### src/rtl/srv32_xif_tracker.sv
// CV-X-IF offload tracker: forwards issues, keeps an in-order queue of accepted
// offloads, turns core retire/kill into XIF commits and routes results to the RF.
module srv32_xif_tracker #(
    parameter int DEPTH    = 4,
    parameter int ID_WIDTH = 4,
    parameter int XLEN     = 32
) (
    input  logic                       clk,
    input  logic                       reset,
    input  logic                       core_issue_valid,
    input  logic [31:0]                core_issue_instr,
    input  logic [XLEN-1:0]            core_rs1,
    input  logic [XLEN-1:0]            core_rs2,
    output logic                       core_issue_ready,
    output logic                       core_issue_accept,
    input  logic                       core_commit_valid,
    input  logic                       core_commit_kill,
    output logic                       core_wb_valid,
    output logic [4:0]                 core_wb_rd,
    output logic [XLEN-1:0]            core_wb_data,
    output logic                       stall,
    output logic                       xif_issue_valid,
    input  logic                       xif_issue_ready,
    output logic [31:0]                xif_issue_instr,
    output logic [XLEN-1:0]            xif_issue_rs1,
    output logic [XLEN-1:0]            xif_issue_rs2,
    output logic [ID_WIDTH-1:0]        xif_issue_id,
    input  logic                       xif_resp_accept,
    input  logic                       xif_resp_writeback,
    output logic                       xif_commit_valid,
    output logic [ID_WIDTH-1:0]        xif_commit_id,
    output logic                       xif_commit_kill,
    input  logic                       xif_result_valid,
    output logic                       xif_result_ready,
    input  logic [ID_WIDTH-1:0]        xif_result_id,
    input  logic [4:0]                 xif_result_rd,
    input  logic                       xif_result_we,
    input  logic [XLEN-1:0]            xif_result_data,
    output logic [$clog2(DEPTH):0]     outstanding,
    output logic                       err
);
    localparam int PW = $clog2(DEPTH);
    localparam int CW = PW + 1;

    logic [ID_WIDTH-1:0] q_id [DEPTH];
    logic [DEPTH-1:0]    q_wb;
    logic [DEPTH-1:0]    q_cm;
    logic [DEPTH-1:0]    q_kl;
    logic [PW-1:0]       head;
    logic [PW-1:0]       tail;
    logic [CW-1:0]       count;
    logic [CW-1:0]       n_cm;
    logic [ID_WIDTH-1:0] id_cnt;
    logic [PW-1:0]       cm_idx;
    logic                nonempty, issue_hs, push, head_ck, res_hs, res_ok, pop, cm_ok, wb_fire;

    assign nonempty          = (count != '0);
    assign stall             = (count == CW'(DEPTH));
    assign xif_issue_valid   = core_issue_valid & ~stall;
    assign core_issue_ready  = xif_issue_ready & ~stall;
    assign issue_hs          = core_issue_valid & core_issue_ready;
    assign core_issue_accept = issue_hs & xif_resp_accept;
    assign push              = core_issue_accept;
    assign xif_issue_instr   = core_issue_instr;
    assign xif_issue_rs1     = core_rs1;
    assign xif_issue_rs2     = core_rs2;
    assign xif_issue_id      = id_cnt;
    assign outstanding       = count;

    // Committed entries always form a prefix of the queue, so the oldest
    // uncommitted entry sits n_cm slots behind the head.
    assign cm_idx           = head + n_cm[PW-1:0];
    assign cm_ok            = core_commit_valid & (n_cm < count);
    assign head_ck          = nonempty & q_cm[head] & q_kl[head];
    assign xif_result_ready = nonempty & ~head_ck;
    assign res_hs           = xif_result_valid & xif_result_ready;
    assign res_ok           = res_hs & q_cm[head] & (xif_result_id == q_id[head]);
    assign pop              = head_ck | res_ok;
    assign wb_fire          = res_ok & xif_result_we & q_wb[head];

    always_ff @(posedge clk or posedge reset) begin
        if (reset) begin
            head             <= '0;
            tail             <= '0;
            count            <= '0;
            n_cm             <= '0;
            id_cnt           <= '0;
            err              <= 1'b0;
            q_cm             <= '0;
            q_kl             <= '0;
            xif_commit_valid <= 1'b0;
            xif_commit_id    <= '0;
            xif_commit_kill  <= 1'b0;
            core_wb_valid    <= 1'b0;
            core_wb_rd       <= '0;
            core_wb_data     <= '0;
        end else begin
            if (issue_hs) id_cnt <= id_cnt + ID_WIDTH'(1);
            if (push) begin
                tail       <= tail + PW'(1);
                q_cm[tail] <= 1'b0;
                q_kl[tail] <= 1'b0;
            end
            // A push never lands on cm_idx: the queue cannot be full while pushing.
            if (cm_ok) begin
                q_cm[cm_idx] <= 1'b1;
                q_kl[cm_idx] <= core_commit_kill;
            end
            if (pop) head <= head + PW'(1);
            count <= count + CW'(push) - CW'(pop);
            n_cm  <= n_cm + CW'(cm_ok) - CW'(pop);

            xif_commit_valid <= cm_ok;
            if (cm_ok) begin
                xif_commit_id   <= q_id[cm_idx];
                xif_commit_kill <= core_commit_kill;
            end
            core_wb_valid <= wb_fire;
            if (wb_fire) begin
                core_wb_rd   <= xif_result_rd;
                core_wb_data <= xif_result_data;
            end
            if ((core_commit_valid & ~cm_ok) | (res_hs & ~res_ok)) err <= 1'b1;
        end
    end

    // Entry payload needs no reset: only slots below count are ever read.
    always_ff @(posedge clk) begin
        if (push) begin
            q_id[tail] <= id_cnt;
            q_wb[tail] <= xif_resp_writeback;
        end
    end

endmodule

### config.mk
export PLATFORM = asap7
export DESIGN_NAME = srv32_xif_tracker
export DESIGN_NICKNAME = d
export VERILOG_FILES = /design/src/rtl/srv32_xif_tracker.sv
export SDC_FILE = /design/constraint.sdc
export NUM_CORES = 1
export LEC_CHECK = 0
export ABC_AREA = 1
export BUFFER_PORTS_ARGS = -buffer_cell BUFx2_ASAP7_75t_R
export CAP_MARGIN = 20
export CORE_MARGIN = 2
export CORE_UTILIZATION = 43
export CORNER = TC
export DETAILED_ROUTE_END_ITERATION = 10
export GPL_TIMING_DRIVEN = 0
export HOLD_SLACK_MARGIN = 12.0
export PLACE_DENSITY_LB_ADDON = 0.05
export REMOVE_ABC_BUFFERS = 1
export SLEW_MARGIN = 20
export SYNTH_ARGS = -nofsm -noshare
export SYNTH_HDL_FRONTEND = slang
export SYNTH_SLANG_ARGS = --single-unit
### constraint.sdc
# times in ps, capacitances in fF
create_clock -name clk -period 370 [get_ports clk]
set_input_delay 74 -clock clk [delete_from_list [all_inputs] [get_ports clk]]
set_output_delay 74 -clock clk [all_outputs]
set_load 0.5 [all_outputs]
Yosys cells after proc, flatten, opt, wreduce, memory -nomap -nowiden. Memory sizes are Yosys's and may differ from the RTL's. A register that Yosys moved wholly into a read port is not among the register bits. Cells that the tools add are included.

Register bits: 67. Bits in latches: 0. Bits in writable memories: 16. ROM bits: 0. Word-level logic and storage cells: 77. Memories: 1.

Memory list: q_id (words 4, bits a word 4, read ports 2, clocked after Yosys merged registers in 1, write ports 1, RTL line 45) `logic [ID_WIDTH-1:0] q_id [DEPTH];`.

Add/sub/neg operators: 8. Multiply operators: 0. Divide/modulo/power cells: 0. Order comparisons: 6. Equality and inequality tests: 2. Shift operators: 0. Muxes and demuxes: 18. Bitwise logic cells: 25. Reduce and logical (&&, ||, !) cells: 3.

Operators by type and width (number): 4-bit 2-to-1 mux (4); 1-bit bitwise AND (15); 2-bit by 3-bit less-than comparator with 1-bit output (second input constant) (3); 4-bit bitwise AND (2); 4-bit bitwise mux (2); 1-bit 2-to-1 mux (7); 3-bit by 1-bit adder with 3-bit output (2); 1-bit binary-select mux with 2-bit select (3); 3-bit by 1-bit subtractor with 3-bit output (2); 2-bit by 1-bit adder with 2-bit output (second input constant) (2); 4-bit by 1-bit adder with 4-bit output (second input constant) (1); 1-bit demux with 2-bit select (2); 4-bit equality test (1); 2-bit by 1-bit greater-or-equal comparator with 1-bit output (second input constant) (2); 1-bit NOT (4); 4-bit NOT (1); 4-bit bitwise OR (1); 3-bit equality test (second input constant) (1); 3-bit less-than comparator (1); 3-bit nonzero test (1); 2-bit adder (1); 1-bit logical AND (2); 1-bit bitwise OR (2).

Longest topological paths before layout. Gate-level depths: netlist (run 1).

Depth after elaboration: 12. Mapped depth: 15. Mapped depth without buffers: 13.

Worst setup path before layout (run 1). No wires, ideal clock.

Path type: reg2reg. Start point: register head[0]. End point: register n_cm[2]. Library setup time: 18.9 ps. Arrival time: 390.0 ps. Required time: 351.1 ps. Setup slack: -38.9 ps. Cell stages (with the launch flop): 15. Clock period less this slack: 408.9 ps. Path through: DFFASRHQNx1 -> BUFx6f -> BUFx4f -> OAI21x1 -> NOR2x1 -> OAI21x1 -> INVx1 -> NOR2x1 -> NOR3x1 -> AOI21x1 -> NAND2x1 -> AO21x1 -> FAx1 -> XOR2x2 -> XNOR2x2.

Cells in the longest elaborated chain, start to end: 11. Elaborated cells between the ends (all ways): 15. Those cells by class: add/sub: 1; eq/ne: 1; mux: 4; bitwise: 8; memory: 1.

RTL lines: start: declaration (RTL line 49) `logic [PW-1:0] head;`; start signal: assignment (RTL line 109) `if (pop) head <= head + PW'(1);`; 1-bit binary-select mux with 2-bit select (RTL line 74, 77); 1-bit 2-to-1 mux (not written as such) (RTL line 74, 77); 1-bit bitwise AND (2 in series) (RTL line 74) `assign head_ck = nonempty & q_cm[head] & q_kl[head];`; 1-bit NOT (RTL line 75) `assign xif_result_ready = nonempty & ~head_ck;`; 1-bit bitwise AND (RTL line 75); 1-bit bitwise AND (RTL line 76) `assign res_hs = xif_result_valid & xif_result_ready;`; 1-bit bitwise AND (2 in series) (RTL line 77) `assign res_ok = res_hs & q_cm[head] & (xif_result_id == q_id[head]);`; 1-bit bitwise OR * (RTL line 78) `assign pop = head_ck | res_ok;`; 3-bit by 1-bit subtractor with 3-bit output * (RTL line 111) `n_cm <= n_cm + CW'(cm_ok) - CW'(pop);`; end signal: assignment (RTL line 111); end: declaration (RTL line 52) `logic [CW-1:0] n_cm;`.

Mark *: on every way between the ends. The rest lies on a longest branch, timed or not. The select of a mux whose other input is x is not followed. A chain may end at the register's enable or synchronous reset.

Final worst setup path (run 1). Ends and elaborated chain as after synthesis.

==> results.json, run 1 <==
{
  "run_status": "finished, violations left",
  "violated_checks": "negative setup slack",
  "die_width_um": 17.3,
  "fin_area_sq_um": 89.3,
  "layout.core_utilization_pct": 52.1,
  "setup.worst_path.end": "n_cm[2]",
  "gr-usage-all-layers_pct": 9.82,
  "timing.critical_path.fanout_max": 6,
  "multiInputGateArea_sq_um": 32.4,
  "synth_area_sq_um": 75.9,
  "clock-skew-final_ps": 4.35,
  "cts_stage_hold_buffer_count": 0,
  "initial_core_util_pct": 44.3,
  "final_critical_path_setup_slack_ps": -42.8,
  "ys_ff_latch": 87,
  "grt_first_pass_wirelength_um": 3400,
  "floorplan.io_pins": 300,
  "ff2ff_setup_slack_ps": -43,
  "nets": 868,
  "required_ps": 419,
  "n_antenna_cell": 0,
  "fill_cells": 926,
  "setup.worst_path.start_class": "flip-flop",
  "syn-instance-count": 597,
  "antenna_violating_nets_post_route": 0,
  "dpl-instance-area_sq_um": 80.5,
  "startpoint": "head[0]",
  "synthDominantCellAreaShare_pct": 33.5,
  "most_frequent_cell_after_synthesis": "BUFx2",
  "grt_overflow_total": 0,
  "ctsLongestPathBuffers": 2,
  "clkLatencyLatePin_ps": 65,
  "grt_setup_unrepaired": "true",
  "synthFlopType": "DFFASRHQNx1",
  "drt_pre_antenna_iters": 4,
  "detail_route.drc_violations": 0,
  "arrival_ps": 462,
  "r2r_start": "head[0]",
  "synth.cells.most_frequent": "102 x BUFx2, 94 x NOR2x1, 89 x INVx1",
  "initialDrtViolationCount": 102,
  "number_of_failing_hold_endpoints_at_the_final_stage": 0,
  "fin_crit_ps": 413,
  "syn2layout_area_growth_pct": 17.7,
  "cts-htree-levels": 3,
  "die-area_sq_um": 299,
  "fp.dieH_um": 17.3,
  "clk_pin_slew_ps": 27,
  "dp_hpwl_um": 2060,
  "synth.distinct_cells": 35,
  "finalHoldWorstSlack_ps": 18.1,
  "cts_made_buffers": 9,
  "drive_above_1_share_pct": 36.2,
  "syn-mean-instance-area_sq_um": 0.127,
  "vias_in_the_first_global_route": 4616,
  "synth.yosys.warnings": 1,
  "vias": 5304,
  "p_leak_nw": 68.3,
  "reg_to_reg_endpoint": "n_cm[2]",
  "timing_max_transition_violations_final": 0,
  "synth_area_leaders": "DFFASRHQNx1 33%, NOR2x1 11%, BUFx2 9.8%, DFFHQNx1 7.7%, AO21x1 5.9%",
  "synth_top_cell_by_area": "DFFASRHQNx1",
  "period_share_pct": 112,
  "critical_path_class": "reg2reg",
  "maxClockFrequency_mhz": 2420,
  "setup_violations": 15,
  "post_drt_wl_per_cell_um": 3.19,
  "gpl.final_weighted_congestion": 0.574,
  "ir_drop_v": 0.00438,
  "postSynth.asyncResetShare_pct": 77.0,
  "clock-root-buffer": "BUFx4",
  "tritoncts": "built",
  "drv.max_cap_violation_count": 0,
  "seq_area_frac_synth_pct": 41.1,
  "sinks_on_the_clock_net": 87,
  "coreArea_sq_um": 171,
  "grt_start_max_net_pins": 39,
  "buffer_ports.inserted": 107,
  "worstMarginPinSlew_ps": 130,
  "power.density_nw_per_um2": 19800,
  "routed_wirelength_um": 2620,
  "finalPower_mw": 1.77,
  "hold_path.class": "in2async",
  "timing.slew.headroom_pct": 59.5,
  "regArea_sq_um": 31.2,
  "critical_path.endpoint_type": "flip-flop",
  "route.detailed.vias_per_inst": 6.47,
  "row_count": 48,
  "timing.reg2reg.worst_path_depth": 14
}
critical path, cell delays in order (launching register included):
cell and delay (ps):
DFFASRHQNx1 76, BUFx6f 28, BUFx12f 18, OAI21x1 13, NOR2x1 20, OAI21x1 19, INVx1 12, NOR2x1 18
NOR3x1 26, AOI21x1 29, NAND2x1 19, AO21x1 29, FAx1 24, XOR2x2 33, XNOR2x2 28
report_power, final:
part / internal [mW] / switching (mW)
registers: 0.452 / 0.104
clock network: 0.0750 / 0.0976
logic: 0.525 / 0.514
placed cells by master (no fill, tap or decap), types with 3 or more instances in the layout:
cell	n
TIEHIx1	67
NAND3x1	5
BUFx12f	3
AOI21x1	9
BUFx6f	14
OR2x2	3
OAI22x1	4
OR3x1	5
NOR2x2	20
AO21x1	51
NAND2x1	18
XOR2x2	11
NOR3x1	5
DFFHQNx1	20
AND3x4	5
NOR2x1	77
BUFx2	107
OAI21x1	32
DFFASRHQNx1	67
AO21x2	20
BUFx3	35
OA21x2	12
AND3x1	9
BUFx4	11
INVx1	87
AO22x1	3
worst min-delay path by stage:
stage / startpoint / endpoint / slack [ps] / depth (start not counted)
2_1_floorplan: xif_commit_id[2] / xif_commit_id[2] / 56 / 1
4_1_cts: reset / core_wb_data[2] / 18 / 2
3_5_place_dp: xif_commit_id[2] / xif_commit_id[2] / 58 / 1
6_report: reset / core_wb_data[24] / 18 / 2
3_3_place_gp: q_cm[1] / q_cm[1] / 58 / 1
5_1_grt: reset / core_wb_data[2] / 17 / 2
per-layer routing:
| metal | global-route usage, % | vias to the layer above | routed length, um |
|---|---|---|---|
| M7 | 0 | - | 1 |
| M5 | 6.33 | 78 | 274 |
| M1 | - | 1934 | - |
| M6 | 4.79 | 10 | 124 |
| M2 | 15.6 | 2797 | 758 |
| M4 | 15.5 | 187 | 729 |
| M3 | 10.8 | 298 | 730 |
layout make-up:
cell class / count / share of cell area (%)
clock buffer: 14 / 1.70
inverter: 93 / 4.85
sequential: 87 / 35.0
tap: 96 / 3.13
tie: 67 / 3.28
multi-input combinational: 302 / 36.3
clock inverter: 2 / 0.196
timing repair buffer: 159 / 15.6
logic make-up (layout without fill, tap and decap cells):
| group | count (synthesis) | count (layout) | synth area share [%] |
|---|---|---|---|
| AOI/OAI and AO/OA | 134 | 134 | 18.3 |
| buffers and inverters | 211 | 268 | 18.7 |
| and+or+nand+nor | 149 | 153 | 18.6 |
| adders and majority gates | 2 | 2 | 0.538 |
| other | 1 | 67 | 0.0576 |
| xor gates and xnor gates | 13 | 13 | 2.75 |
| DFF | 87 | 87 | 41.1 |
per-stage QoR:
stage                     cells  worst slack, ps  TNS, ps
final                       820            -42.8     -153
after global routing        820            -54.2     -438
after CTS                   792            -50.6     -947
after detailed placement    753             -147    -5318
after global placement      748             -198    -7624
after floorplan             545             -141    -4256
registers in the layout (all words and copies together), names as in the netlist:
signal,cells
core_wb_data,32
core_wb_rd,5
core_wb_valid,1
err,1
head,2
n_cm,3
outstanding,3
q_cm,4
q_id,16
q_kl,4
q_wb,4
tail,2
xif_commit_id,4
xif_commit_kill,1
xif_commit_valid,1
xif_issue_id,4
timing repair:
item | in CTS | in global routing
setup buffers | 22 | 25
endpoints found under the setup margin | 55 | 45
gates cloned | 1 | 3
pin swaps | 27 | 16
gates resized for setup | 13 | 29
Note: power is estimated with default switching activity, not from simulation.
==> run 2, diff against run 1 <==
--- a/config.mk
+++ b/config.mk
@@ -5,9 +5,8 @@
 export SDC_FILE = /design/constraint.sdc
 export NUM_CORES = 1
 export LEC_CHECK = 0
-export ABC_AREA = 1
 export BUFFER_PORTS_ARGS = -buffer_cell BUFx2_ASAP7_75t_R
-export CAP_MARGIN = 20
+export CAP_MARGIN = 30
 export CORE_MARGIN = 2
 export CORE_UTILIZATION = 43
 export CORNER = TC
==> results.json, run 2 <==
{
  "syn-mean-instance-area_sq_um": 0.130,
  "required_ps": 420,
  "gr-usage-all-layers_pct": 11.0,
  "cts_stage_hold_buffer_count": 0,
  "reg.largest.list": "core_wb_data: 32 flops, q_id: 16 flops, core_wb_rd: 5 flops",
  "fp.dieH_um": 17.2,
  "arrival_ps": 467,
  "run_status": "finished, violations left",
  "netSwitchingPower_mw": 0.114,
  "tritoncts": "built",
  "fin_crit_ps": 417,
  "number_of_failing_hold_endpoints_at_the_final_stage": 0,
  "setup.worst_path.end": "n_cm[2]",
  "ctsLongestPathBuffers": 2,
  "period_share_pct": 113,
  "layout.core_utilization_pct": 51.2,
  "seq_area_frac_synth_pct": 41.8,
  "comb_power_share_pct": 6.8,
  "drv.max_cap_violation_count": 0,
  "power.switching_fraction_pct": 28.5,
  "synthFlopType": "DFFASRHQNx1",
  "r2r_start": "head[0]",
  "timing_max_transition_violations_final": 0,
  "clkLatencyLatePin_ps": 66,
  "synthDominantCellAreaShare_pct": 34.0,
  "most_frequent_cell_after_synthesis": "BUFx2",
  "routed_wirelength_um": 2770,
  "route.detailed.vias_per_inst": 6.63,
  "sinks_on_the_clock_net": 87,
  "vias_in_the_first_global_route": 4676,
  "vias": 5182,
  "clk_pin_slew_ps": 28,
  "drive_above_1_share_pct": 49.1,
  "timing.reg2reg.worst_path_depth": 12,
  "floorplan.io_pins": 300,
  "post_drt_wl_per_cell_um": 3.54,
  "power.density_nw_per_um2": 4600,
  "cts_made_buffers": 9,
  "buffer_ports.inserted": 107,
  "syn2layout_area_growth_pct": 16.5,
  "postSynth.asyncResetShare_pct": 77.0,
  "timing.critical_path.fanout_max": 5,
  "grt_setup_unrepaired": "true",
  "share_seq_of_total_power_pct": 48.0,
  "setup_violations": 40,
  "initial_core_util_pct": 44.0,
  "synth.distinct_cells": 34,
  "synth_top_cell_by_area": "DFFASRHQNx1",
  "synth.cells.most_frequent": "104 x BUFx2, 80 x INVx1, 67 x DFFASRHQNx1",
  "hold_path.class": "in2async",
  "row_count": 48,
  "layout_commonest_cell": "BUFx2",
  "grt_overflow_total": 0,
  "die-area_sq_um": 295,
  "regMostFlops": "core_wb_data",
  "dp_hpwl_um": 2270,
  "syn-instance-count": 574,
  "synth.yosys.warnings": 1,
  "synth_area_leaders": "DFFASRHQNx1 34%, BUFx2 10%, OA21x2 8.6%, DFFHQNx1 7.8%, OR2x2 4.8%",
  "coreArea_sq_um": 170,
  "critical_path_class": "reg2reg",
  "internal_power_mw": 0.287,
  "nets": 830,
  "reg_to_reg_endpoint": "n_cm[2]",
  "clock-skew-final_ps": 4.78,
  "grt_start_max_net_pins": 39,
  "timing.slew.headroom_pct": 60.8,
  "detail_route.drc_violations": 0,
  "die_width_um": 17.2,
  "cts-htree-levels": 3,
  "ys_ff_latch": 87,
  "finalHoldWorstSlack_ps": 15.4,
  "grt_first_pass_wirelength_um": 3690,
  "finalNonFillerCells": 782,
  "power_frac_clock_pct": 45.3,
  "violated_checks": "negative setup slack",
  "post-place-cells": 730,
  "mostFrequentLayoutCells": "107 x BUFx2, 77 x INVx1, 67 x DFFASRHQNx1, 67 x TIEHIx1, 63 x OA21x2",
  "worstMarginPinSlew_ps": 126,
  "critical_path.endpoint_type": "flip-flop",
  "gpl.final_weighted_congestion": 0.580,
  "n_antenna_cell": 0,
  "dpl-instance-area_sq_um": 79.9,
  "largest_reg_flops": 32,
  "startpoint": "head[0]",
  "fin_area_sq_um": 87.1,
  "ir_drop_v": 0.00155,
  "p_leak_nw": 90.3,
  "synth_area_sq_um": 74.8,
  "maxClockFrequency_mhz": 2400,
  "timing.setup.tns_ps": -676,
  "antenna_violating_nets_post_route": 0,
  "initialDrtViolationCount": 78,
  "final_critical_path_setup_slack_ps": -47.4,
  "setup.worst_path.start_class": "flip-flop",
  "clock-root-buffer": "BUFx4",
  "ff2ff_setup_slack_ps": -47,
  "drt_pre_antenna_iters": 4
}
## run 2: cell families after synthesis
logic type / synth area share (%)
and+or+nand+nor: 17.0
xor gates and xnor gates: 3.43
AOI/OAI and AO/OA: 19.6
adders and majority gates: 0.546
other: 0.0585
DFF: 41.8
buffers and inverters: 17.6
## run 2: final cells by class
type                       count  area, sq um
clock inverter                 3        0.277
inverter                      83         3.89
clock buffer                  13         1.57
multi-input combinational    285         30.6
timing repair inverter         4        0.481
timing repair buffer         144         13.3
tie                           67         2.93
fill                         947         83.0
tap                           96         2.80
sequential                    87         31.2
## run 2: through the flow
stage	total power [mW]	setup WS [ps]
6_report	0.401	-47.4
5_1_grt	0.414	-57.3
4_1_cts	0.404	-66.0
3_5_place_dp	0.226	-161
3_3_place_gp	0.224	-287
2_1_floorplan	0.212	-172
## run 2: worst min path at each step
stage                 start          endpoint  slack [ps]  depth (start not counted)
finish                reset  core_wb_data[12]          15                          2
global route          reset  core_wb_data[12]          13                          2
CTS                   reset  core_wb_data[12]          15                          2
detailed placement  q_wb[3]           q_wb[3]          67                          2
global placement    q_wb[1]           q_wb[1]          65                          2
floorplan           q_wb[1]           q_wb[1]          63                          2
## run 2: repair_timing
action / 4_1_cts / 5_1_grt
pin swaps: 7 / 2
resized for setup: 30 / 25
setup endpoints to repair: 62 / 43
gates cloned: 2 / 4
setup buffers: 24 / 8
## run 2: critical path, stage by stage (launching register included)
cell         delay, ps
DFFASRHQNx1         63
BUFx6f              26
BUFx6f              20
AND2x4              18
AO211x2             26
AO221x1             35
AO211x2             28
OA31x2              28
OR3x1               34
AO21x1              27
FAx1                25
XNOR2x2             41
XNOR2x2             28
## run 2: power groups by stage
stage | sequential, mW | clock [mW] | combinational (mW)
finish | 0.192 | 0.181 | 0.0271
global route | 0.192 | 0.193 | 0.0288
CTS | 0.192 | 0.185 | 0.0268
detailed placement | 0.200 | 0 | 0.0261
global placement | 0.200 | 0 | 0.0236
floorplan | 0.200 | 0 | 0.0121
## run 2: routing by layer
metal | up-vias | share of wire (%) | track usage [%] | routed length (um)
M4 | 201 | 31 | 18.3 | 852
M1 | 1866 | - | - | -
M3 | 330 | 25 | 11.4 | 692
M7 | - | 0.036 | 0 | 1
M5 | 72 | 12 | 7.62 | 330
M6 | 14 | 4.2 | 4.53 | 117
M2 | 2699 | 28 | 17.2 | 773
==> run 3, diff against run 2 <==
--- a/config.mk
+++ b/config.mk
@@ -15,7 +15,7 @@
 export HOLD_SLACK_MARGIN = 12.0
 export PLACE_DENSITY_LB_ADDON = 0.05
 export REMOVE_ABC_BUFFERS = 1
-export SLEW_MARGIN = 20
+export SLEW_MARGIN = 40
 export SYNTH_ARGS = -nofsm -noshare
 export SYNTH_HDL_FRONTEND = slang
 export SYNTH_SLANG_ARGS = --single-unit
==> constraint.sdc (replaced) <==
# times in ps, capacitances in fF
create_clock -name clk -period 370 [get_ports clk]
set_input_delay 37 -clock clk [delete_from_list [all_inputs] [get_ports clk]]
set_output_delay 37 -clock clk [all_outputs]
set_load 0.5 [all_outputs]
==> results.json, run 3 (synthesized netlist as in run 2, its figures left out) <==
{
  "cts-htree-levels": 3,
  "syn2layout_area_growth_pct": 21.0,
  "mostFrequentLayoutCells": "154 x BUFx2, 78 x INVx1, 67 x DFFASRHQNx1, 67 x TIEHIx1, 63 x OA21x2",
  "clk_pin_slew_ps": 27,
  "p_leak_nw": 93.3,
  "run_status": "finished, violations left",
  "routed_wirelength_um": 2820,
  "post_drt_wl_per_cell_um": 3.42,
  "sinks_on_the_clock_net": 87,
  "antenna_violating_nets_post_route": 0,
  "detail_route.drc_violations": 0,
  "initial_core_util_pct": 44.0,
  "gpl.final_weighted_congestion": 0.580,
  "number_of_failing_hold_endpoints_at_the_final_stage": 0,
  "nets": 874,
  "finalPower_mw": 0.414,
  "fp.dieH_um": 17.2,
  "die-area_sq_um": 295,
  "netSwitchingPower_mw": 0.119,
  "ff2ff_setup_slack_ps": -62,
  "route.detailed.vias_per_inst": 6.63,
  "n_antenna_cell": 0,
  "vias_in_the_first_global_route": 4938,
  "setup_violations": 43,
  "setup.worst_path.start_class": "flip-flop",
  "vias": 5473,
  "ctsLongestPathBuffers": 2,
  "clock-skew-final_ps": 5.08,
  "arrival_ps": 482,
  "share_seq_of_total_power_pct": 46.4,
  "timing_max_transition_violations_final": 0,
  "period_share_pct": 117,
  "grt_setup_unrepaired": "true",
  "row_count": 48,
  "grt_first_pass_wirelength_um": 3790,
  "dpl_worst_slack_ps": -160,
  "critical_path.endpoint_type": "flip-flop",
  "largest_stage_delay_on_the_critical_path_ps": 77,
  "reg.largest.list": "core_wb_data: 32 flops, q_id: 16 flops, core_wb_rd: 5 flops",
  "gr-usage-all-layers_pct": 11.1,
  "power.switching_fraction_pct": 28.7,
  "grt_start_max_net_pins": 25,
  "worstMarginPinSlew_ps": 106,
  "internal_power_mw": 0.295,
  "drt_pre_antenna_iters": 3,
  "cts_made_buffers": 9,
  "tritoncts": "built",
  "finalHoldWorstSlack_ps": 16.0,
  "hold_path.class": "in2reg",
  "violated_checks": "negative setup slack",
  "crit_path_top_delay_cell": "DFFASRHQNx1",
  "drv.max_cap_violation_count": 0,
  "largest_reg_flops": 32,
  "initialDrtViolationCount": 100,
  "layout.core_utilization_pct": 53.2,
  "path_cells": "BUFx3 > BUFx6f > NAND2x1 > OA211x2 > OR3x1 > AO21x1 > OA31x2 > OR3x1 > AO21x1 > FAx1 > XNOR2x2 > XNOR2x2",
  "power.density_nw_per_um2": 4580,
  "final_critical_path_setup_slack_ps": -62.4,
  "dp_hpwl_um": 2290,
  "comb_power_share_pct": 8.8,
  "fill_cells": 958,
  "critical_path_class": "reg2reg",
  "clock-root-buffer": "BUFx4",
  "maxClockFrequency_mhz": 2310,
  "clkLatencyLatePin_ps": 66,
  "timing.slew.headroom_pct": 66.9,
  "fin_crit_ps": 432,
  "buffer_ports.inserted": 107,
  "drive_above_1_share_pct": 52.5,
  "timing.critical_path.fanout_max": 7,
  "required_ps": 420,
  "ir_drop_v": 0.00162,
  "regMostFlops": "core_wb_data",
  "floorplan.io_pins": 300,
  "power_frac_clock_pct": 44.8,
  "layout_commonest_cell": "BUFx2",
  "die_width_um": 17.2,
  "coreArea_sq_um": 170,
  "grt_overflow_total": 0
}
run 3: worst paths after layout:
path | startpoint | to | depth (start not counted)
min in group asynchronous | reset | core_wb_rd[3] | 5
setup reg to reg | head[0] | n_cm[2] | 12
hold reg to reg | xif_issue_id[3] | q_id[0][3] | 2
setup / recovery | head[0] | n_cm[2] | 12
max in group asynchronous | reset | xif_commit_id[1] | 7
hold / removal | core_commit_kill | q_kl[3] | 3
run 3: what timing repair did:
action,4_1_cts,5_1_grt
setup buffers,18,8
pin swaps,9,5
setup endpoints to repair,59,47
resized for setup,43,15
cloned,5,2
hold buffers,45,1
hold endpoints to repair,70,1
run 3: through the flow:
stage               std cells  TNS, ps  cell area [sq um]
floorplan                 522    -6926               68.2
global placement          725   -11620               78.8
global route              826    -1938               90.4
CTS                       817    -1351               89.1
finish                    826    -1578               90.4
detailed placement        733    -6682               80.1
run 3: power by group through the flow:
| stage | combinational, mW | sequential, mW | clock, mW |
|---|---|---|---|
| finish | 0.0363 | 0.192 | 0.186 |
| detailed placement | 0.0262 | 0.200 | 0 |
| CTS | 0.0354 | 0.192 | 0.188 |
| global placement | 0.0236 | 0.200 | 0 |
| global route | 0.0383 | 0.192 | 0.197 |
| floorplan | 0.0121 | 0.200 | 0 |
run 3: final cells by class:
type | count | area (sq um) | share of cell area (%)
repair buffers | 186 | 16.3 | 18.1
tie cells | 67 | 2.93 | 3.24
clock inverters | 3 | 0.277 | 0.306
multi-input cells | 285 | 30.7 | 33.9
flip-flops and latches | 87 | 31.2 | 34.5
inverters | 83 | 3.85 | 4.26
well taps | 96 | 2.80 | 3.10
repair inverters | 6 | 0.744 | 0.822
clock buffers | 13 | 1.60 | 1.77
run 3: layer usage:
metal  track usage (%)  routed length (um)  vias up
M7                   0                   0        -
M6                4.53                 115        6
M5                7.92                 333       76
M4                17.4                 829      205
M3                12.2                 739      366
M2                17.7                 802     2866
M1                   -                   -     1954
run 3: worst max-delay path: cells and delay by family (launching register included):
family	cells	cell delay, ps
buf+inv	2	49
simple gates	3	77
fa+ha+maj	1	25
compound gates	4	118
xor+xnor	2	69
flops	1	77
